File: src/rtl/pixel_stream_source.sv
// pixel_stream_source
//   Producer side of the pixel FIFO feeding the VGA pixel generator. Emits one
//   active frame of raster-ordered RGB test-pattern pixels as 32-bit words
//   over a valid/ready handshake, tagged with start-of-frame / end-of-line.
//
// Ports
//   VGA_CLK      pixel clock, all state on rising edge
//   a_reset      asynchronous active-low reset
//   enable       start / continue frame generation
//   frame_start  one-cycle pulse at start of vertical blank
//   KEY[3:0]     active-low keys, KEY[1:0] select pattern (latched per frame)
//   ready        FIFO can accept a word
//   valid        fifo_data holds a valid pixel word
//   fifo_data    {6'b0, EOL, SOF, R[7:0], G[7:0], B[7:0]}
//   frame_count  completed frames, wraps
//   busy         high while running or waiting for frame_start
module pixel_stream_source #(
   parameter int unsigned H_ACTIVE   = 640,
   parameter int unsigned V_ACTIVE   = 480,
   parameter int unsigned BAR_W      = H_ACTIVE / 8,
   parameter int unsigned CHECK_LOG2 = 5,
   parameter logic [23:0] SOLID_RGB  = 24'h0000FF,
   parameter bit          SYNC_LOCK  = 1'b1
) (
   input  logic        VGA_CLK,
   input  logic        a_reset,
   input  logic        enable,
   input  logic        frame_start,
   input  logic [3:0]  KEY,
   input  logic        ready,
   output logic        valid,
   output logic [31:0] fifo_data,
   output logic [7:0]  frame_count,
   output logic        busy
);

   typedef enum logic [1:0] {
      IDLE      = 2'd0,
      RUN       = 2'd1,
      WAIT_SYNC = 2'd2
   } state_t;

   state_t      state_q;
   logic [11:0] x_q, y_q;
   logic [11:0] x_d, y_d;
   logic [1:0]  mode_q;
   logic        valid_q;
   logic [31:0] data_q;
   logic [7:0]  frame_cnt_q;
   logic        busy_q;
   logic        xfer;
   logic        last_pix;
   logic [1:0]  key_mode;
   logic        unused_key;

   assign unused_key = ^KEY[3:2];
   assign key_mode   = ~KEY[1:0];
   assign xfer       = valid_q && ready;
   assign last_pix   = (x_q == 12'(H_ACTIVE - 1)) && (y_q == 12'(V_ACTIVE - 1));

   // Raster position of the pixel that follows the one currently presented.
   always_comb begin
      x_d = x_q + 12'd1;
      y_d = y_q;
      if (x_q == 12'(H_ACTIVE - 1)) begin
         x_d = '0;
         y_d = y_q + 12'd1;
      end
   end

   function automatic logic [31:0] pixel(input logic [11:0] px,
                                         input logic [11:0] py,
                                         input logic [1:0]  m);
      logic [23:0] rgb;
      logic [2:0]  idx;
      // Bar index as a count of crossed bar boundaries: equals x/BAR_W
      // clamped to 7 without needing a divider.
      idx = '0;
      for (int unsigned k = 1; k < 8; k++) begin
         if ({20'd0, px} >= k * BAR_W) idx = idx + 3'd1;
      end
      rgb = '0;
      case (m)
         2'd0: begin
            case (idx)
               3'd0:    rgb = 24'hFFFFFF;
               3'd1:    rgb = 24'hFFFF00;
               3'd2:    rgb = 24'h00FFFF;
               3'd3:    rgb = 24'h00FF00;
               3'd4:    rgb = 24'hFF00FF;
               3'd5:    rgb = 24'hFF0000;
               3'd6:    rgb = 24'h0000FF;
               default: rgb = 24'h000000;
            endcase
         end
         2'd1:    rgb = (px[CHECK_LOG2] ^ py[CHECK_LOG2]) ? '0 : '1;
         2'd2:    rgb = {px[9:2], py[8:1], 8'h00};
         default: rgb = SOLID_RGB;
      endcase
      return {6'd0, (px == 12'(H_ACTIVE - 1)), (px == 12'd0 && py == 12'd0), rgb};
   endfunction

   always_ff @(posedge VGA_CLK or negedge a_reset) begin
      if (!a_reset) begin
         state_q     <= IDLE;
         x_q         <= '0;
         y_q         <= '0;
         mode_q      <= '0;
         valid_q     <= 1'b0;
         data_q      <= '0;
         frame_cnt_q <= '0;
         busy_q      <= 1'b0;
      end else begin
         case (state_q)
            IDLE: begin
               busy_q <= 1'b0;
               if (enable) begin
                  mode_q  <= key_mode;
                  x_q     <= '0;
                  y_q     <= '0;
                  data_q  <= pixel(12'd0, 12'd0, key_mode);
                  valid_q <= 1'b1;
                  busy_q  <= 1'b1;
                  state_q <= RUN;
               end
            end
            RUN: begin
               if (xfer) begin
                  if (last_pix) begin
                     frame_cnt_q <= frame_cnt_q + 8'd1;
                     if (!enable) begin
                        valid_q <= 1'b0;
                        busy_q  <= 1'b0;
                        state_q <= IDLE;
                     end else if (SYNC_LOCK) begin
                        valid_q <= 1'b0;
                        state_q <= WAIT_SYNC;
                     end else begin
                        mode_q <= key_mode;
                        x_q    <= '0;
                        y_q    <= '0;
                        data_q <= pixel(12'd0, 12'd0, key_mode);
                     end
                  end else begin
                     // Next word registered on the transfer edge: no bubbles.
                     x_q    <= x_d;
                     y_q    <= y_d;
                     data_q <= pixel(x_d, y_d, mode_q);
                  end
               end
            end
            WAIT_SYNC: begin
               if (!enable) begin
                  busy_q  <= 1'b0;
                  state_q <= IDLE;
               end else if (frame_start) begin
                  mode_q  <= key_mode;
                  x_q     <= '0;
                  y_q     <= '0;
                  data_q  <= pixel(12'd0, 12'd0, key_mode);
                  valid_q <= 1'b1;
                  state_q <= RUN;
               end
            end
            default: begin
               valid_q <= 1'b0;
               busy_q  <= 1'b0;
               state_q <= IDLE;
            end
         endcase
      end
   end

   assign valid       = valid_q;
   assign fifo_data   = data_q;
   assign frame_count = frame_cnt_q;
   assign busy        = busy_q;

endmodule

File: config.mk
export PLATFORM = ihp-sg13g2
export DESIGN_NAME = pixel_stream_source
export DESIGN_NICKNAME = d
export VERILOG_FILES = /design/src/rtl/pixel_stream_source.sv
export SDC_FILE = /design/constraint.sdc
export NUM_CORES = 1
export LEC_CHECK = 0
export BUFFER_PORTS_ARGS = -buffer_cell sg13g2_buf_2
export CAP_MARGIN = 20
export CORE_MARGIN = 24
export CORE_UTILIZATION = 50
export CTS_CLUSTER_DIAMETER = 50
export DETAILED_ROUTE_END_ITERATION = 10
export GPL_TIMING_DRIVEN = 0
export PLACE_DENSITY = 0.72
export SETUP_SLACK_MARGIN = 0.4
export SLEW_MARGIN = 40
export SYNTH_ARGS = -nofsm -noshare
export SYNTH_HDL_FRONTEND = slang
export SYNTH_SLANG_ARGS = --single-unit
File: constraint.sdc
create_clock -name VGA_CLK -period 2.35 [get_ports VGA_CLK]
set_clock_uncertainty 0.1 [all_clocks]
set_input_delay 0.235 -clock VGA_CLK [delete_from_list [all_inputs] [get_ports VGA_CLK]]
set_output_delay 0.235 -clock VGA_CLK [all_outputs]
set_load 0.01 [all_outputs]
File: ihp-sg13g2_excerpts/config.mk
# Excerpt of ihp-sg13g2/config.mk
# A value set with ?= is a default, which the design's own settings replace.
export DONT_USE_CELLS += \
sg13g2_lgcp_1 \
sg13g2_sighold \
sg13g2_slgcp_1 \
sg13g2_dfrbp_2
export MIN_ROUTING_LAYER    ?= Metal2
export MAX_ROUTING_LAYER    ?= Metal5
File: ihp-sg13g2_excerpts/tech.lef
# Excerpt of ihp-sg13g2/lef/sg13g2_tech.lef
LAYER Metal2
  TYPE ROUTING ;
  DIRECTION VERTICAL ;
  PITCH 0.48 ;
  WIDTH 0.20 ;
END Metal2
LAYER Metal3
  TYPE ROUTING ;
  DIRECTION HORIZONTAL ;
  PITCH 0.42 ;
  WIDTH 0.20 ;
END Metal3
LAYER Metal4
  TYPE ROUTING ;
  DIRECTION VERTICAL ;
  PITCH 0.48 ;
  WIDTH 0.20 ;
END Metal4
LAYER Metal5
  TYPE ROUTING ;
  DIRECTION HORIZONTAL ;
  PITCH 0.42 ;
  WIDTH 0.20 ;
END Metal5
# Excerpt of ihp-sg13g2/lef/sg13g2_stdcell.lef
SITE CoreSite
  CLASS CORE ;
  SIZE 0.48 BY 3.78 ;
END CoreSite
File: ihp-sg13g2_excerpts/setRC.tcl
# Excerpt of ihp-sg13g2/setRC.tcl
# Resistance in kohm and capacitance in pF, per um of wire. Final timing uses extracted values instead.
set_layer_rc -layer Metal2 -resistance 2.53519E-03 -capacitance 1.69121E-04
set_layer_rc -layer Metal3 -resistance 1.54329E-03 -capacitance 1.82832E-04
set_layer_rc -layer Metal4 -resistance 6.31424E-04 -capacitance 1.66454E-04
set_layer_rc -layer Metal5 -resistance 6.84051E-04 -capacitance 8.57431E-05
set_wire_rc -signal -resistance 2.07259E-03 -capacitance 1.73072E-04
set_wire_rc -clock -resistance 2.48603E-03 -capacitance 1.44812E-04
File: ihp-sg13g2_excerpts/cells.lib
/* An excerpt, not the whole library; the values are those that the flow read. It holds, for a
   selection of cell families, the type with the most total area after synthesis (run 1). It also
   covers part of the worst setup path after layout (run 1). Some of that path's arcs have their
   delay table, in full. The other tables are samples, cut to their first index points. Everything
   else is left out. */
/* ihp-sg13g2/lib/sg13g2_stdcell_typ_1p20V_25C.lib */
library (sg13g2_stdcell_typ_1p20V_25C) {
  delay_model : table_lookup;
  capacitive_load_unit (1,pf);
  leakage_power_unit : "1pW";
  time_unit : "1ns";
  voltage_unit : "1V";
  nom_temperature : 25;
  nom_voltage : 1.2;
  operating_conditions (sg13g2_stdcell_typ_1p20V_25C) {
    process : 1;
    temperature : 25;
    voltage : 1.2;
  }
  lu_table_template (TIMING_DELAY_7x7ds1) {
    variable_1 : input_net_transition;
    variable_2 : total_output_net_capacitance;
  }
  power_lut_template (passive_POWER_7x1ds1) {
    variable_1 : input_transition_time;
  }
  cell (sg13g2_a22oi_1) {
    area : 10.8486;
    cell_leakage_power : 138.865;
    pin (Y) {
      direction : "output";
      function : "!((A1*A2)+(B1*B2))";
      max_capacitance : 0.3;
    }
    pin (A1) {
      direction : "input";
      capacitance : 0.00310361;
    }
    pin (A2) {
      direction : "input";
      capacitance : 0.00309569;
    }
    pin (B1) {
      direction : "input";
      capacitance : 0.00303787;
    }
    pin (B2) {
      direction : "input";
      capacitance : 0.00301539;
    }
  }
  cell (sg13g2_and4_2) {
    area : 16.3296;
    pin (X) {
      direction : "output";
      function : "(A*B*C*D)";
      max_capacitance : 0.6;
      timing () {
        related_pin : "B";
        timing_sense : positive_unate;
        timing_type : combinational;
        cell_rise (TIMING_DELAY_7x7ds1) {
          index_1 ("0.0186, 0.0966, 0.174, 0.3294, 0.6408, 1.263, 2.5074");
          index_2 ("0.001, 0.0468, 0.078, 0.1296, 0.216, 0.36, 0.6");
          values ( \
            "0.155848, 0.25536, 0.30266, 0.376285, 0.496737, 0.69657, 1.02923", \
            "0.186775, 0.286222, 0.333966, 0.40784, 0.528726, 0.729299, 1.0614", \
            "0.213057, 0.31363, 0.361474, 0.435589, 0.556512, 0.756445, 1.08883", \
            "0.255704, 0.359395, 0.407489, 0.482379, 0.603375, 0.803227, 1.13588", \
            "0.320903, 0.430683, 0.48027, 0.554422, 0.675076, 0.875278, 1.20759", \
            "0.414826, 0.538418, 0.589043, 0.663242, 0.784082, 0.982781, 1.3152", \
            "0.547761, 0.693038, 0.749237, 0.828113, 0.949777, 1.14785, 1.47862" \
          );
        }
      }
    }
    pin (A) {
      direction : "input";
      capacitance : 0.00237367;
    }
    pin (B) {
      direction : "input";
      capacitance : 0.00249258;
    }
    pin (C) {
      direction : "input";
      capacitance : 0.00249039;
    }
    pin (D) {
      direction : "input";
      capacitance : 0.0024971;
    }
  }
  cell (sg13g2_buf_1) {
    area : 7.2576;
    cell_leakage_power : 110.317;
    pin (X) {
      direction : "output";
      function : "A";
      max_capacitance : 0.3;
    }
    pin (A) {
      direction : "input";
      capacitance : 0.00226339;
    }
  }
  cell (sg13g2_buf_8) {
    area : 23.5872;
    pin (X) {
      direction : "output";
      function : "A";
      max_capacitance : 2.4;
      timing () {
        related_pin : "A";
        timing_sense : positive_unate;
        timing_type : combinational;
        cell_rise (TIMING_DELAY_7x7ds1) {
          index_1 ("0.0186, 0.0966, 0.174, 0.3294, 0.6408, 1.263, 2.5074");
          index_2 ("0.001, 0.1872, 0.312, 0.5184, 0.864, 1.44, 2.4");
          values ( \
            "0.0558704, 0.128711, 0.172578, 0.244419, 0.365035, 0.565099, 0.898737", \
            "0.0936785, 0.167695, 0.211413, 0.283443, 0.403843, 0.604508, 0.938082", \
            "0.118276, 0.194256, 0.23788, 0.309986, 0.430223, 0.630608, 0.964049", \
            "0.153844, 0.234287, 0.277558, 0.348997, 0.468887, 0.668695, 1.00243", \
            "0.202884, 0.292883, 0.335451, 0.406911, 0.526009, 0.725633, 1.05896", \
            "0.269509, 0.377137, 0.419155, 0.489546, 0.608051, 0.806617, 1.13888", \
            "0.359444, 0.487487, 0.536873, 0.606497, 0.725066, 0.923544, 1.25452" \
          );
        }
      }
    }
    pin (A) {
      direction : "input";
      capacitance : 0.00856578;
    }
  }
  cell (sg13g2_dfrbpq_1) {
    area : 48.9888;
    cell_leakage_power : 510.516;
    pin (Q) {
      direction : "output";
      function : "IQ";
      max_capacitance : 0.3;
    }
    pin (CLK) {
      direction : "input";
      capacitance : 0.00276968;
      internal_power () {
        rise_power (passive_POWER_7x1ds1) {
          index_1 ("0.0186, 0.0966, 0.174");
          values ( \
            "0.0110468, 0.0106605, 0.0106869" \
          );
        }
      }
    }
    pin (D) {
      direction : "input";
      capacitance : 0.00141962;
    }
    pin (RESET_B) {
      direction : "input";
      capacitance : 0.00508666;
    }
    ff (IQ,IQN) {
      clear : "RESET_B'";
      clocked_on : "CLK";
      next_state : "D";
    }
  }
  cell (sg13g2_nand2_1) {
    area : 7.2576;
    cell_leakage_power : 81.2456;
    pin (Y) {
      direction : "output";
      function : "!(A*B)";
      max_capacitance : 0.3;
    }
    pin (A) {
      direction : "input";
      capacitance : 0.00288593;
    }
    pin (B) {
      direction : "input";
      capacitance : 0.00297812;
    }
  }
  cell (sg13g2_nor3_2) {
    area : 16.3296;
    pin (Y) {
      direction : "output";
      function : "!(A+B+C)";
      max_capacitance : 0.6;
      timing () {
        related_pin : "A";
        timing_sense : negative_unate;
        timing_type : combinational;
        cell_rise (TIMING_DELAY_7x7ds1) {
          index_1 ("0.0186, 0.0966, 0.174, 0.3294, 0.6408, 1.263, 2.5074");
          index_2 ("0.001, 0.0468, 0.078, 0.1296, 0.216, 0.36, 0.6");
          values ( \
            "0.0698204, 0.274513, 0.411829, 0.638429, 1.01783, 1.65016, 2.70379", \
            "0.0948904, 0.301871, 0.439684, 0.66699, 1.04692, 1.67923, 2.73304", \
            "0.109775, 0.323608, 0.461461, 0.688967, 1.06903, 1.70201, 2.75691", \
            "0.128533, 0.362803, 0.502901, 0.731004, 1.11134, 1.74478, 2.79978", \
            "0.149125, 0.428172, 0.57874, 0.814054, 1.19694, 1.83053, 2.88534", \
            "0.168562, 0.527175, 0.698296, 0.957682, 1.35908, 2.00138, 3.05584", \
            "0.199321, 0.666973, 0.881741, 1.18385, 1.63132, 2.31513, 3.39595" \
          );
        }
      }
    }
    pin (A) {
      direction : "input";
      capacitance : 0.00575969;
    }
    pin (B) {
      direction : "input";
      capacitance : 0.0057518;
    }
    pin (C) {
      direction : "input";
      capacitance : 0.00557185;
    }
  }
  cell (sg13g2_o21ai_1) {
    area : 9.072;
    cell_leakage_power : 126.64;
    pin (Y) {
      direction : "output";
      function : "!((A1+A2)*B1)";
      max_capacitance : 0.3;
    }
    pin (A1) {
      direction : "input";
      capacitance : 0.00337155;
    }
    pin (A2) {
      direction : "input";
      capacitance : 0.0033406;
    }
    pin (B1) {
      direction : "input";
      capacitance : 0.00320963;
    }
  }
}
Word level (Yosys, flattened, before mapping) --
Index checks and enable logic that the tools add are counted.
Word-level totals: register bits after elaboration 70, input port bits 9, output and inout port bits 42, logic and storage cells 137
Cells by class: add/subtract/negate cells 9, order comparisons 7, equality and inequality tests 22, mux-type cells 71, bitwise operators 2, reductions and logical operators 18
Operators with widths (number):
- $pmux 24 s7 | 1
- $mux 32 | 5
- $mux 12 | 9
- $pmux 32 s3 | 1
- $mux 3 | 27
- $pmux 12 s3 | 2
- $pmux 24 s3 | 1
- $pmux 24 s2 | 1
- $ge 12x9->1 const B | 3
- $add 12x1->12 const B | 2
- $eq 12x10->1 const B | 2
- $ge 12x8->1 const B | 2
- $logic_not 12->1 | 2
- $mux 24 | 1
- $add 3x1->3 const B | 6
- $mux 2 | 9
- $eq 12x9->1 const B | 1
- $ge 12x10->1 const B | 1
- $ge 12x7->1 const B | 1
- $ne 2x2->1 const B | 6
- $mux 1 | 10
- $eq 3x3->1 const B | 3
- $add 8x1->8 const B | 1
- $reduce_and 4->1 | 2
- 20 further kinds | 30

Logic depth before layout (Yosys ltp) --
Gate-level depths: netlist (run 1).
depth after elaboration 43, depth in mapped cells 10, gate-level depth less buffers 7

Least setup slack after synthesis (run 1) --
OpenSTA, ideal clock, no wires.
kind flip-flop to flip-flop, start register x_q[2], end register frame_cnt_q[7], in the netlist frame_count[7], library setup time 0.123 ns, data arrival time 1.560 ns, data required time 2.127 ns, path slack 0.567 ns, cell stages (with the launch flop) 9, path buffers 1, period minus slack after synthesis 1.783 ns, cell sequence dfrbpq_1 nand4_1 nor3_2 nand4_1 buf_4 nor3_2 and4_2 nand4_1 xnor2_1
On the way: word-level cells in the longest chain between the ends 3
Ends and longest elaborated chain:
- start: declaration | line 44 | logic [11:0] x_q, y_q;
- start signal: assignment | line 106 | x_q <= '0;
- start signal: assignment | line 119 | x_q <= '0;
- start signal: assignment | line 140 | x_q <= '0;
- $eq 12x10->1 | line 59 | assign last_pix = (x_q == 12'(H_ACTIVE - 1)) && (y_q == 12'(V_ACTIVE - 1));
- $logic_and 1x1->1 | line 59
- $reduce_and 3->1 (no line)
- end signal: assignment | line 130 | frame_cnt_q <= frame_cnt_q + 8'd1;
- end: declaration | line 49 | logic [7:0] frame_cnt_q;
Every way passes these cells. A chain may end at the register's enable or synchronous reset.

Worst setup path in the final report (run 1) --
start register x_q[0], end register frame_cnt_q[7], in the netlist frame_count[7]
Same word-level chain as after synthesis.

Cells and area after synthesis (run 1), for the excerpt's cell types --
Cells by type:
- dfrbpq_1 | number 57, total area 2792.4 sq um
- o21ai_1 | number 54, total area 489.9 sq um
- nand2_1 | number 38, total area 275.8 sq um
- a22oi_1 | number 23, total area 249.5 sq um
- buf_1 | number 34, total area 246.8 sq um
- nor3_2 | number 4, total area 65.3 sq um
- buf_8 | number 1, total area 23.6 sq um
- and4_2 | number 1, total area 16.3 sq um
- types not in the excerpt (27) | number 204, total area 2068.4 sq um
- total | number 416, total area 6228.0 sq um

Slew, load and delay along the final worst setup path (run 1) --
Loads are pin plus wire capacitance. Wire resistance can move a delay away from a plain table lookup.
Start of the path: kind flip-flop to flip-flop, launch clock arrival 0.3269 ns
Arc by arc:
- dfrbpq_1 | timing arc CLK -> Q, transitions rise -> rise, input wire delay 0.0000 ns, input transition 0.0323 ns, fanout 1, output load 0.0090 pF, cell delay 0.1862 ns, arrival at the output 0.5131 ns
- buf_8 | timing arc A -> X, transitions rise -> rise, input wire delay 0.0000 ns, input transition 0.0462 ns, fanout 2, output load 0.0103 pF, cell delay 0.0729 ns, arrival at the output 0.5860 ns
- buf_4 | timing arc A -> X, transitions rise -> rise, input wire delay 0.0001 ns, input transition 0.0200 ns, fanout 8, output load 0.0384 pF, cell delay 0.1018 ns, arrival at the output 0.6880 ns
- nand4_1 | timing arc B -> Y, transitions rise -> fall, input wire delay 0.0008 ns, input transition 0.0531 ns, fanout 2, output load 0.0121 pF, cell delay 0.1725 ns, arrival at the output 0.8613 ns
- nor3_2 | timing arc B -> Y, transitions fall -> rise, input wire delay 0.0001 ns, input transition 0.1714 ns, fanout 3, output load 0.0162 pF, cell delay 0.1762 ns, arrival at the output 1.0376 ns
- nand4_1 | timing arc C -> Y, transitions rise -> fall, input wire delay 0.0002 ns, input transition 0.1436 ns, fanout 1, output load 0.0040 pF, cell delay 0.1411 ns, arrival at the output 1.1789 ns
- buf_4 | timing arc A -> X, transitions fall -> fall, input wire delay 0.0000 ns, input transition 0.1016 ns, fanout 3, output load 0.0149 pF, cell delay 0.1112 ns, arrival at the output 1.2901 ns
- buf_4 | timing arc A -> X, transitions fall -> fall, input wire delay 0.0002 ns, input transition 0.0287 ns, fanout 8, output load 0.0446 pF, cell delay 0.0970 ns, arrival at the output 1.3874 ns
- nor3_2 | timing arc A -> Y, transitions fall -> rise, input wire delay 0.0009 ns, input transition 0.0477 ns, fanout 2, output load 0.0112 pF, cell delay 0.1249 ns, arrival at the output 1.5132 ns
- and4_2 | timing arc B -> X, transitions rise -> rise, input wire delay 0.0002 ns, input transition 0.1362 ns, fanout 5, output load 0.0189 pF, cell delay 0.2393 ns, arrival at the output 1.7527 ns
- nand4_1 | timing arc A -> Y, transitions rise -> fall, input wire delay 0.0002 ns, input transition 0.0717 ns, fanout 1, output load 0.0078 pF, cell delay 0.1310 ns, arrival at the output 1.8838 ns
- xnor2_1 | timing arc B -> Y, transitions fall -> fall, input wire delay 0.0001 ns, input transition 0.1231 ns, fanout 1, output load 0.0023 pF, cell delay 0.1164 ns, arrival at the output 2.0003 ns
At the end point: data arrival time 2.0003 ns, data required time 2.4646 ns, path slack 0.4643 ns

==> results of run 1 <==
==> cell families after synthesis <==
family / after synthesis / share of synthesized area
AND/OR/NAND/NOR: 170 / 0.2526
AO/OA/AOI/OAI: 109 / 0.1717
flip-flops: 57 / 0.4484
buffers and inverters: 54 / 0.06409
XOR/XNOR: 19 / 0.04428
multiplexers: 6 / 0.01777
other: 1 / 0.001165
==> worst max-delay path by stage <==
stage                                       endpoint  slack [ns]
after CTS                 frame_count[7]$_DFFE_PN0P_        0.41
after global routing       fifo_data[21]$_DFFE_PN0P_        0.41
after detailed placement    fifo_data[7]$_DFFE_PN0P_       -0.17
final                     frame_count[7]$_DFFE_PN0P_        0.46
after floorplan           frame_count[7]$_DFFE_PN0P_        0.57
after global placement            x_q[9]$_DFFE_PN0P_        0.22
==> cell usage after synthesis, drive strengths merged <==
cell type | count | share of area
or4 | 3 | 0.0070
or3 | 2 | 0.0041
inv | 15 | 0.013
o21ai | 54 | 0.079
nor2 | 26 | 0.030
tielo | 1 | 0.0012
mux2 | 6 | 0.018
nor3 | 14 | 0.025
nor4 | 6 | 0.010
or2 | 7 | 0.011
a221oi | 3 | 0.0070
a22oi | 23 | 0.040
and3 | 3 | 0.0061
dfrbpq | 57 | 0.45
nor2b | 3 | 0.0044
nand2b | 24 | 0.035
and4 | 8 | 0.019
a21oi | 24 | 0.036
nand2 | 38 | 0.044
buf | 39 | 0.051
nand3 | 18 | 0.026
xor2 | 5 | 0.012
a21o | 5 | 0.010
nand4 | 7 | 0.012
and2 | 8 | 0.012
nand3b | 3 | 0.0061
xnor2 | 14 | 0.033
==> metrics by stage <==
| step | hold WS (ns) | setup WS [ns] | std cells | util | area (um2) |
|---|---|---|---|---|---|
| after floorplan | 0.1704 | 0.5667 | 421 | - | 6265 |
| after global placement | 0.1712 | 0.2194 | 463 | 0.5639 | 6646 |
| after detailed placement | 0.1772 | -0.1724 | 497 | 0.5848 | 6893 |
| after CTS | 0.08877 | 0.4114 | 532 | 0.6352 | 7486 |
| after global routing | 0.1179 | 0.4077 | 542 | 0.6513 | 7677 |
| final | 0.1151 | 0.4643 | 542 | 0.6513 | 7677 |
==> worst min-delay path, stage by stage <==
cell and delay, ns:
buf_2 0.05, nand2b_1 0.07, nor2_1 0.04, o21ai_1 0.09
inv_1 0.03
==> sequential cells by signal (all words and copies together), names as in the netlist <==
| register | flops |
|---|---|
| fifo_data | 19 |
| state_q | 2 |
| frame_count | 8 |
| x_q | 12 |
| y_q | 12 |
| busy | 1 |
| valid | 1 |
| mode_q | 2 |
==> area by class of cell <==
type | count | area (um2)
timing repair buffer | 97 | 907.2
clock inverter | 7 | 38.10
sequential | 57 | 2792
multi-input combinational | 304 | 3099
buffer | 39 | 321.1
inverter | 15 | 83.46
clock buffer | 17 | 391.9
fill | 610 | 4110
tie | 6 | 43.55
==> what timing repair did <==
| item | in CTS | in global routing |
|---|---|---|
| setup endpoints to repair | 55 | 43 |
| gates resized for setup | 21 | 24 |
| pin swaps | 6 | 13 |
| setup buffers | 8 | 10 |
| hold endpoints to repair | 4 | 0 |
| gates cloned | 0 | 0 |
| hold buffers | 3 | 0 |
==> routing by layer <==
metal | part of all wire | GRT usage
Metal2 | 0.47 | 0.1869
Metal5 | 0.0035 | 0
Metal4 | 0.071 | 0.003668
Metal3 | 0.46 | 0.1279
==> power by group through the flow <==
stage                     Clock (mW)  Sequential, mW  Combinational (mW)
after global routing           0.886            1.75               0.893
final                          0.823            1.73               0.805
after floorplan                    0            1.76               0.393
after global placement             0            1.74               0.711
after detailed placement           0            1.74               0.760
after CTS                      0.838            1.73               0.789
==> flow_summary.json, run 1 <==
{
  "status": "finished with violations",
  "failed_checks": "fanout limit",
  "cts_buffer_depth": 2,
  "hold_end": "state_q[1]$_DFFE_PN0P_",
  "cp_top_family": "simple AND/OR/NAND/NOR gates",
  "p_int_mw": 2.514,
  "drv_cap": 0,
  "arrival_ns": 2.00,
  "timing.final.crit_share": 0.8024,
  "max_freq_ghz": 0.5303,
  "dieArea_mm2": 0.02548,
  "rows": 28,
  "wl_per_cell_um": 27.06,
  "crit_start": "x_q[0]$_DFFE_PN0P_",
  "critPathRequiredTime_ns": 2.46,
  "gr-total-overflow": 0,
  "grt_pass1_wl_um": 22650,
  "clockPowerShare": 0.245,
  "p_sw_mw": 0.8464,
  "path_depth": 11,
  "finalSetupViolCount": 0,
  "taps": 0,
  "hold_start": "frame_start",
  "htreeDepth": 4,
  "cp_max_fo": 8,
  "drtPass1Iterations": 4,
  "total_power_mw": 3.361,
  "switching_share": 0.2518,
  "maxSlewViolCount": 0,
  "syn_area_per_cell_um2": 14.97,
  "comb_power_share": 0.240,
  "clkLatencyLatePin_ns": 0.33,
  "hold_class": "in -> reg",
  "rrSetupSlack_ns": 0.46,
  "r2r-end": "frame_count[7]$_DFFE_PN0P_",
  "peakVddDrop_mv": 5.753,
  "synth_area_mm2": 0.006229,
  "drc": 0,
  "viasPerCell": 6.513,
  "wl_um": 14670,
  "start_util": 0.5285,
  "clkTransAtPathRegs_ns": 0.03,
  "first_global_vias": 3397,
  "drv_fanout": 1,
  "synth.distinct_cells": 35,
  "grt_use_total": 0.07794,
  "p_seq_frac": 0.516,
  "cts_buffers": 17,
  "wl_metal2_um": 6858,
  "hold_viol": 0,
  "critPathSlowestCell": "and4_2",
  "relSlewSlack": 0.8680,
  "die_y_um": 159.6,
  "wl_metal4_um": 1041,
  "synth-seq-cells": 57,
  "crit_chain": "buf_8 -> buf_4 -> nand4_1 -> nor3_2 -> nand4_1 -> buf_4 -> buf_4 -> nor3_2 -> and4_2 -> nand4_1 -> xnor2_1",
  "postRouteAntennaNets": 0,
  "mostFrequentLayoutCells": "buf_1 (64), dfrbpq_1 (57), buf_2 (56), o21ai_1 (54), nand2_1 (36)",
  "place.gp.congestion": 0.5348,
  "syn_to_final_growth_pct": 23.25,
  "startpoint_type": "flop",
  "tns_ns": 0,
  "rr_worst_depth": 11,
  "cts_root_buf": "buf_4",
  "fin_nets": 546,
  "diodes": 0,
  "fp.coreArea_mm2": 0.01179,
  "whs_path_depth": 5,
  "io_pins": 51,
  "critPathBufInv": 4,
  "drtIter0Drc": 316,
  "drive_gt1_frac": 0.2011,
  "wl_metal3_um": 6715,
  "yosysWarnings": 1,
  "portBuffers": 42,
  "max_stage_delay_ns": 0.24,
  "worst_setup_path_end_kind": "flop",
  "grt_max_degree": 17,
  "cts.sinks": 57,
  "dpl.hpwl_um": 10690,
  "ys_seq_area_frac": 0.4484,
  "antenna_found_initial": 0,
  "syn_inst": 416,
  "leakagePower_nw": 304.0,
  "period_minus_slack_ns": 1.886,
  "cts_tree": "done",
  "die_width_um": 159.6,
  "routed-via-count": 3530,
  "path_class": "reg -> reg",
  "layout_commonest_cell": "buf_1",
  "worstMarginPinSlew_ns": 0.3311,
  "rsz0062_at_grt": "true",
  "power_density_mw_per_mm2": 437.8,
  "r2r_start": "x_q[0]$_DFFE_PN0P_"
}
(Power assumes the default switching activity.)
==> run 2: changes to the inputs <==
--- a/config.mk
+++ b/config.mk
@@ -5,6 +5,7 @@
 export SDC_FILE = /design/constraint.sdc
 export NUM_CORES = 1
 export LEC_CHECK = 0
+export ABC_AREA = 1
 export BUFFER_PORTS_ARGS = -buffer_cell sg13g2_buf_2
 export CAP_MARGIN = 20
 export CORE_MARGIN = 24
@@ -12,7 +13,7 @@
 export CTS_CLUSTER_DIAMETER = 50
 export DETAILED_ROUTE_END_ITERATION = 10
 export GPL_TIMING_DRIVEN = 0
-export PLACE_DENSITY = 0.72
+export PLACE_DENSITY = 0.76
 export SETUP_SLACK_MARGIN = 0.4
 export SLEW_MARGIN = 40
 export SYNTH_ARGS = -nofsm -noshare
==> constraint.sdc (replaced) <==
create_clock -name VGA_CLK -period 1.53 [get_ports VGA_CLK]
set_clock_uncertainty 0.1 [all_clocks]
set_input_delay 0.153 -clock VGA_CLK [delete_from_list [all_inputs] [get_ports VGA_CLK]]
set_output_delay 0.153 -clock VGA_CLK [all_outputs]
set_load 0.01 [all_outputs]
==> run 2 against run 1 <==
The run ends with fanout limit, setup timing unresolved; combinational power grew to 2.7 times the previous value; sequential power grew 59%; clock power grew 63%; register-to-register slack lost 1.1 ns; first-iteration DRC count grew 34%; largest power group unchanged; critical path depth grew 11; highest routed layer unchanged; sequential share of layout area shrank 1.3 points.
==> flow_summary.json, run 2 <==
{
  "fillers": 393,
  "fin_util": 0.7479,
  "critPathBufInv": 9,
  "place_area_mm2": 0.006131,
  "yosys-top-cells-area": "dfrbpq_1 (51%), nand2_1 (10%), nor2_1 (4.3%)",
  "syn_area_per_cell_um2": 14.87,
  "status": "finished with violations",
  "wl_um": 15650,
  "die_width_um": 153.0,
  "portBuffers": 42,
  "fp.coreArea_mm2": 0.01068,
  "cts_tree": "done",
  "fin_ws_ns": -0.6677,
  "taps": 0,
  "wl_metal2_um": 8086,
  "antenna_found_initial": 0,
  "critPathSlowestCell": "dfrbpq_2",
  "clkTransAtPathRegs_ns": 0.03,
  "diodes": 0,
  "grt_use_total": 0.08202,
  "max_freq_ghz": 0.4550,
  "finalSetupViolCount": 55,
  "wl_metal4_um": 1699,
  "io_pins": 51,
  "period_minus_slack_ns": 2.198,
  "yosys.area.top_type_share": 0.5063,
  "drive_gt1_frac": 0.3050,
  "relSlewSlack": 0.8898,
  "rows": 27,
  "p_seq_frac": 0.437,
  "hold_class": "in -> async",
  "power_density_mw_per_mm2": 787.8,
  "wl_per_cell_um": 27.74,
  "drv_fanout": 1,
  "worstMarginPinSlew_ns": 0.2762,
  "p_int_mw": 4.502,
  "timing.final.crit_share": 1.436,
  "final_cell_area_mm2": 0.007987,
  "cts_buffer_depth": 2,
  "synth_most_common_cell": "nand2_1",
  "cts_buffers": 17,
  "peakVddDrop_mv": 9.090,
  "dpl.hpwl_um": 8507,
  "viasPerCell": 6.255,
  "cp_top_family": "simple AND/OR/NAND/NOR gates",
  "synth_top_area_cell": "dfrbpq_1",
  "wl_metal3_um": 5815,
  "ys.flop_type": "dfrbpq_1",
  "cp_max_fo": 3,
  "cts_root_buf": "buf_4",
  "drtIter0Drc": 422,
  "switching_share": 0.2844,
  "synth-seq-cells": 57,
  "grt_max_degree": 17,
  "startpoint_type": "flop",
  "netlist_top_cells_count": "nand2_1 (78), dfrbpq_1 (57), inv_1 (41), nor2_1 (33), o21ai_1 (20)",
  "yosysWarnings": 1,
  "total_power_mw": 6.292,
  "drc": 0,
  "clockPowerShare": 0.213,
  "maxSlewViolCount": 0,
  "layout_commonest_cell": "buf_1",
  "max_stage_delay_ns": 0.20,
  "synth_area_mm2": 0.005516,
  "crit_start": "x_q[2]$_DFFE_PN0P_",
  "largest_reg_flops": 19,
  "comb_power_share": 0.350,
  "failed_checks": "fanout limit, setup timing",
  "dieArea_mm2": 0.02342,
  "fin_nets": 561,
  "start_util": 0.5165,
  "postRouteAntennaNets": 0,
  "clkLatencyLatePin_ns": 0.34,
  "arrival_ns": 2.31,
  "drv_cap": 0,
  "place_ws_ns": -1.317,
  "routed-via-count": 3528,
  "gr-total-overflow": 0,
  "r2r_start": "x_q[2]$_DFFE_PN0P_",
  "drtPass1Iterations": 4,
  "p_sw_mw": 1.790,
  "worst_path_most_repeated_cell": "buf_1",
  "die_y_um": 153.0,
  "grt_pass1_wl_um": 21710,
  "leakagePower_nw": 249.4,
  "crit_chain": "nand2_2 -> nor2_2 -> nand4_1 -> buf_2 -> nor3_2 -> buf_1 -> buf_2 -> nand3_1 -> buf_1 -> buf_1 -> buf_1 -> buf_1 -> buf_1 -> buf_1 -> nand2_1 -> nand2_2 -> nand3_1 -> nor2_1 -> nand2_2 -> nor2_2 -> nand4_1 -> a21oi_1",
  "mostFrequentLayoutCells": "buf_1 (107), buf_2 (57), dfrbpq_1 (53), inv_1 (45), nand2_2 (45)",
  "critPathRequiredTime_ns": 1.64,
  "cts.sinks": 57,
  "rsz0062_at_grt": "true",
  "place.gp.congestion": 0.4909,
  "syn_to_final_growth_pct": 44.80,
  "path_class": "reg -> reg",
  "worst_setup_path_end_kind": "flop",
  "first_global_vias": 3149,
  "htreeDepth": 4,
  "ys_seq_area_frac": 0.5063,
  "synth.distinct_cells": 26,
  "syn_inst": 371,
  "hold_viol": 0
}
run 2: final timing paths:
check                      cells after the start  slack (ns)                         end
max                                           22       -0.67   fifo_data[24]$_DFFE_PN0P_
min                                            2        0.04          y_q[1]$_DFFE_PN0P_
max reg2reg                                   22       -0.67   fifo_data[24]$_DFFE_PN0P_
min reg2reg                                    1        0.19  frame_count[1]$_DFFE_PN0P_
max in group asynchronous                      4        0.60  frame_count[3]$_DFFE_PN0P_
min in group VGA_CLK                           6        0.09  frame_count[2]$_DFFE_PN0P_
run 2: routing by layer:
metal | up-vias | part of all wire | global-route usage
Metal1 | 1616 | - | -
Metal2 | 1635 | 0.52 | 0.2236
Metal3 | 273 | 0.37 | 0.1117
Metal4 | 4 | 0.11 | 0.006944
Metal5 | - | 0.0030 | 0
run 2: what timing repair did:
action,CTS,global route
resized for setup,72,27
hold endpoints to repair,4,0
pin swaps,25,32
hold buffers,3,0
setup endpoints to repair,55,62
setup buffers,68,27
run 2: cells by family (layout without fill, tap and decap cells):
family	after synthesis	count (layout)	synth area share
AND/OR/NAND/NOR	172	172	0.2599
buffers and inverters	63	251	0.07007
AO/OA/AOI/OAI	58	58	0.1098
flip-flops	57	57	0.5063
XOR/XNOR	20	20	0.05264
other	1	6	0.001316
run 2: power by group through the flow:
stage / logic (mW) / registers, mW / clock network, mW
2_1_floorplan: 0.773 / 2.78 / 0
3_3_place_gp: 1.30 / 2.75 / 0
3_5_place_dp: 1.39 / 2.75 / 0
4_1_cts: 1.88 / 2.73 / 1.34
5_1_grt: 2.35 / 2.78 / 1.42
6_report: 2.20 / 2.75 / 1.34
run 2: through the flow:
step                      hold WS, ns  setup TNS (ns)  std cells
after detailed placement       0.1845          -51.59        435
after floorplan                0.1346          -18.52        376
after CTS                     0.02062          -15.21        537
after global routing          0.01925          -34.69        564
after global placement         0.1700          -39.12        418
final                         0.03900          -29.74        564
run 2: final cells by class:
type	count	area (um2)	share of cell area
clock buffers	24	442.7	0.05543
flip-flops and latches	57	2800	0.3505
tie cells	6	43.55	0.005452
clock inverters	7	38.10	0.004771
plain buffers	20	275.8	0.03453
multi-input cells	250	2537	0.3176
inverters	43	264.9	0.03317
repair buffers	157	1586	0.1985
==> run 3: changes to the inputs <==
--- a/config.mk
+++ b/config.mk
@@ -10,6 +10,7 @@
 export CAP_MARGIN = 20
 export CORE_MARGIN = 24
 export CORE_UTILIZATION = 50
+export CTS_BUF_LIST = sg13g2_buf_2 sg13g2_buf_4 sg13g2_buf_8
 export CTS_CLUSTER_DIAMETER = 50
 export DETAILED_ROUTE_END_ITERATION = 10
 export GPL_TIMING_DRIVEN = 0
==> constraint.sdc (replaced) <==
create_clock -name VGA_CLK -period 1.53 [get_ports VGA_CLK]
set_clock_uncertainty 0.1 [all_clocks]
set_input_delay 0.2295 -clock VGA_CLK [delete_from_list [all_inputs] [get_ports VGA_CLK]]
set_output_delay 0.2295 -clock VGA_CLK [all_outputs]
set_load 0.01 [all_outputs]
==> run 3 against run 2 <==
The flow still finishes with violations (fanout limit, setup timing); maximum frequency fell by 5.7%; sequential cell count stayed put; total power up 5.6%; register-to-register slack worse by 0.13 ns; worst hold slack better by 0.090 ns; die area did not move; first-iteration DRC count increased by 13%; via count increased by 3.1%; clock power grew 4%; count of clock-buffer cells in the layout is the same; non-clock buffer count is 5 higher; global-route usage grew 0.44 points; critical endpoint is now fifo_data[10]$_DFFE_PN0P_.
==> flow_summary.json, run 3 (same netlist as run 2, synthesis figures left out) <==
{
  "place_area_mm2": 0.006131,
  "gr-total-overflow": 0,
  "cts.sinks": 57,
  "rsz0062_at_grt": "true",
  "timing.final.crit_share": 1.523,
  "critPathRequiredTime_ns": 1.65,
  "hold_class": "in -> reg",
  "largest_reg_flops": 19,
  "cts_tree": "done",
  "place.gp.congestion": 0.4909,
  "path_class": "reg -> reg",
  "postRouteAntennaNets": 0,
  "cp_max_fo": 7,
  "critPathSlowestCell": "dfrbpq_2",
  "total_power_mw": 6.641,
  "drv_fanout": 1,
  "worstMarginPinSlew_ns": 0.2867,
  "critPathBufInv": 4,
  "io_pins": 51,
  "drive_gt1_frac": 0.3620,
  "drtPass1Iterations": 5,
  "fin_util": 0.7722,
  "drc": 0,
  "clkTransAtPathRegs_ns": 0.03,
  "leakagePower_nw": 243.4,
  "max_stage_delay_ns": 0.19,
  "arrival_ns": 2.45,
  "fp.coreArea_mm2": 0.01068,
  "portBuffers": 42,
  "relSlewSlack": 0.8857,
  "cts_buffer_depth": 2,
  "failed_checks": "fanout limit, setup timing",
  "cp_top_family": "simple AND/OR/NAND/NOR gates",
  "first_global_vias": 3186,
  "start_util": 0.5165,
  "register_area_mm2": 0.002801,
  "drv_cap": 0,
  "cts_root_buf": "buf_4",
  "viasPerCell": 6.395,
  "dieArea_mm2": 0.02342,
  "grt_use_total": 0.08640,
  "cts_buffers": 17,
  "period_minus_slack_ns": 2.330,
  "dpl.hpwl_um": 8507,
  "fin_nets": 566,
  "startpoint_type": "flop",
  "wl_per_cell_um": 30.92,
  "final_cell_area_mm2": 0.008246,
  "fillers": 354,
  "taps": 0,
  "finalSetupViolCount": 55,
  "syn_to_final_growth_pct": 49.51,
  "die_width_um": 153.0,
  "hold_viol": 0,
  "worst_setup_path_end_kind": "flop",
  "rows": 27,
  "fin_ws_ns": -0.8002,
  "antenna_found_initial": 0,
  "clkLatencyLatePin_ns": 0.34,
  "maxSlewViolCount": 0,
  "wl_um": 17600,
  "max_freq_ghz": 0.4292,
  "instances_no_fill": 569,
  "worst_path_most_repeated_cell": "nand2_2",
  "crit_chain": "nand2_2 -> nor2_2 -> nand4_1 -> buf_2 -> nor3_2 -> buf_1 -> buf_2 -> nand3_1 -> nor3_2 -> nor2_1 -> nor2_2 -> xnor2_1 -> nor2_2 -> nand2_2 -> nand2_2 -> nand2_2 -> nand2_2 -> nand2_2 -> buf_8 -> nand2_2",
  "die_y_um": 153.0,
  "layout_commonest_cell": "buf_1",
  "status": "finished with violations",
  "post-place-cells": 435,
  "peakVddDrop_mv": 8.887,
  "drtIter0Drc": 478,
  "multi_input_area_mm2": 0.002596,
  "routed-via-count": 3639,
  "mostFrequentLayoutCells": "buf_1 (95), buf_2 (66), nand2_2 (56), dfrbpq_1 (52), inv_1 (44)",
  "htreeDepth": 4,
  "grt_pass1_wl_um": 22540,
  "power_density_mw_per_mm2": 805.3,
  "grt_max_degree": 17,
  "diodes": 0
}
run 3: timing repair:
action	CTS	global route
endpoints found under the setup margin	62	62
gates resized for setup	80	52
setup buffers	69	31
pin swaps	25	23
hold buffers	3	0
endpoints found under the hold margin	4	0
run 3: power by group:
part | internal, mW | switching, mW | total [mW]
logic | 1.23 | 1.25 | 2.49
registers | 2.57 | 0.186 | 2.76
clock network | 0.888 | 0.506 | 1.39
total | 4.70 | 1.95 | 6.64
run 3: layout make-up:
class	instances	area share
multi-input combinational	250	0.3149
inverter	43	0.03278
clock inverter	7	0.004620
buffer	20	0.03344
sequential	57	0.3397
timing repair buffer	162	0.2141
clock buffer	24	0.05523
tie	6	0.005281
run 3: worst paths after layout:
check,from,endpoint,slack [ns],cells past startpoint
max in group asynchronous,a_reset,fifo_data[13]$_DFFE_PN0P_,0.50,4
hold reg to reg,frame_count[3]$_DFFE_PN0P_,frame_count[3]$_DFFE_PN0P_,0.20,1
hold / removal,enable,state_q[1]$_DFFE_PN0P_,0.13,4
min in group asynchronous,a_reset,y_q[1]$_DFFE_PN0P_,0.14,2
setup / recovery,x_q[1]$_DFFE_PN0P_,fifo_data[10]$_DFFE_PN0P_,-0.80,20
setup reg to reg,x_q[1]$_DFFE_PN0P_,fifo_data[10]$_DFFE_PN0P_,-0.80,20
run 3: worst reg2reg max path, stage delays in order (launching register included):
cell and delay, ns:
dfrbpq_2 0.19, nand2_2 0.07, nor2_2 0.08, nand4_1 0.16, buf_2 0.16, nor3_2 0.16, buf_1 0.12, buf_2 0.09
nand3_1 0.13, nor3_2 0.14, nor2_1 0.08, nor2_2 0.09, xnor2_1 0.11, nor2_2 0.10, nand2_2 0.08, nand2_2 0.05
nand2_2 0.05, nand2_2 0.04, nand2_2 0.08, buf_8 0.11, nand2_2 0.04
run 3: through the flow:
step                TNS [ns]  setup WS, ns  hold slack, ns
finish                -37.53       -0.8002          0.1286
global route          -42.43       -0.9039          0.1060
detailed placement    -51.59        -1.317          0.1845
CTS                   -15.43       -0.4299         0.03915
floorplan             -18.52       -0.4926          0.1783
global placement      -39.12       -0.9367          0.1700
run 3: per-layer routing:
metal | routed length [um] | track usage | up-vias
Metal2 | 8582 | 0.2380 | 1669
Metal1 | - | - | 1617
Metal4 | 2534 | 0.008295 | 11
Metal5 | 67 | 0 | -
Metal3 | 6412 | 0.1150 | 342
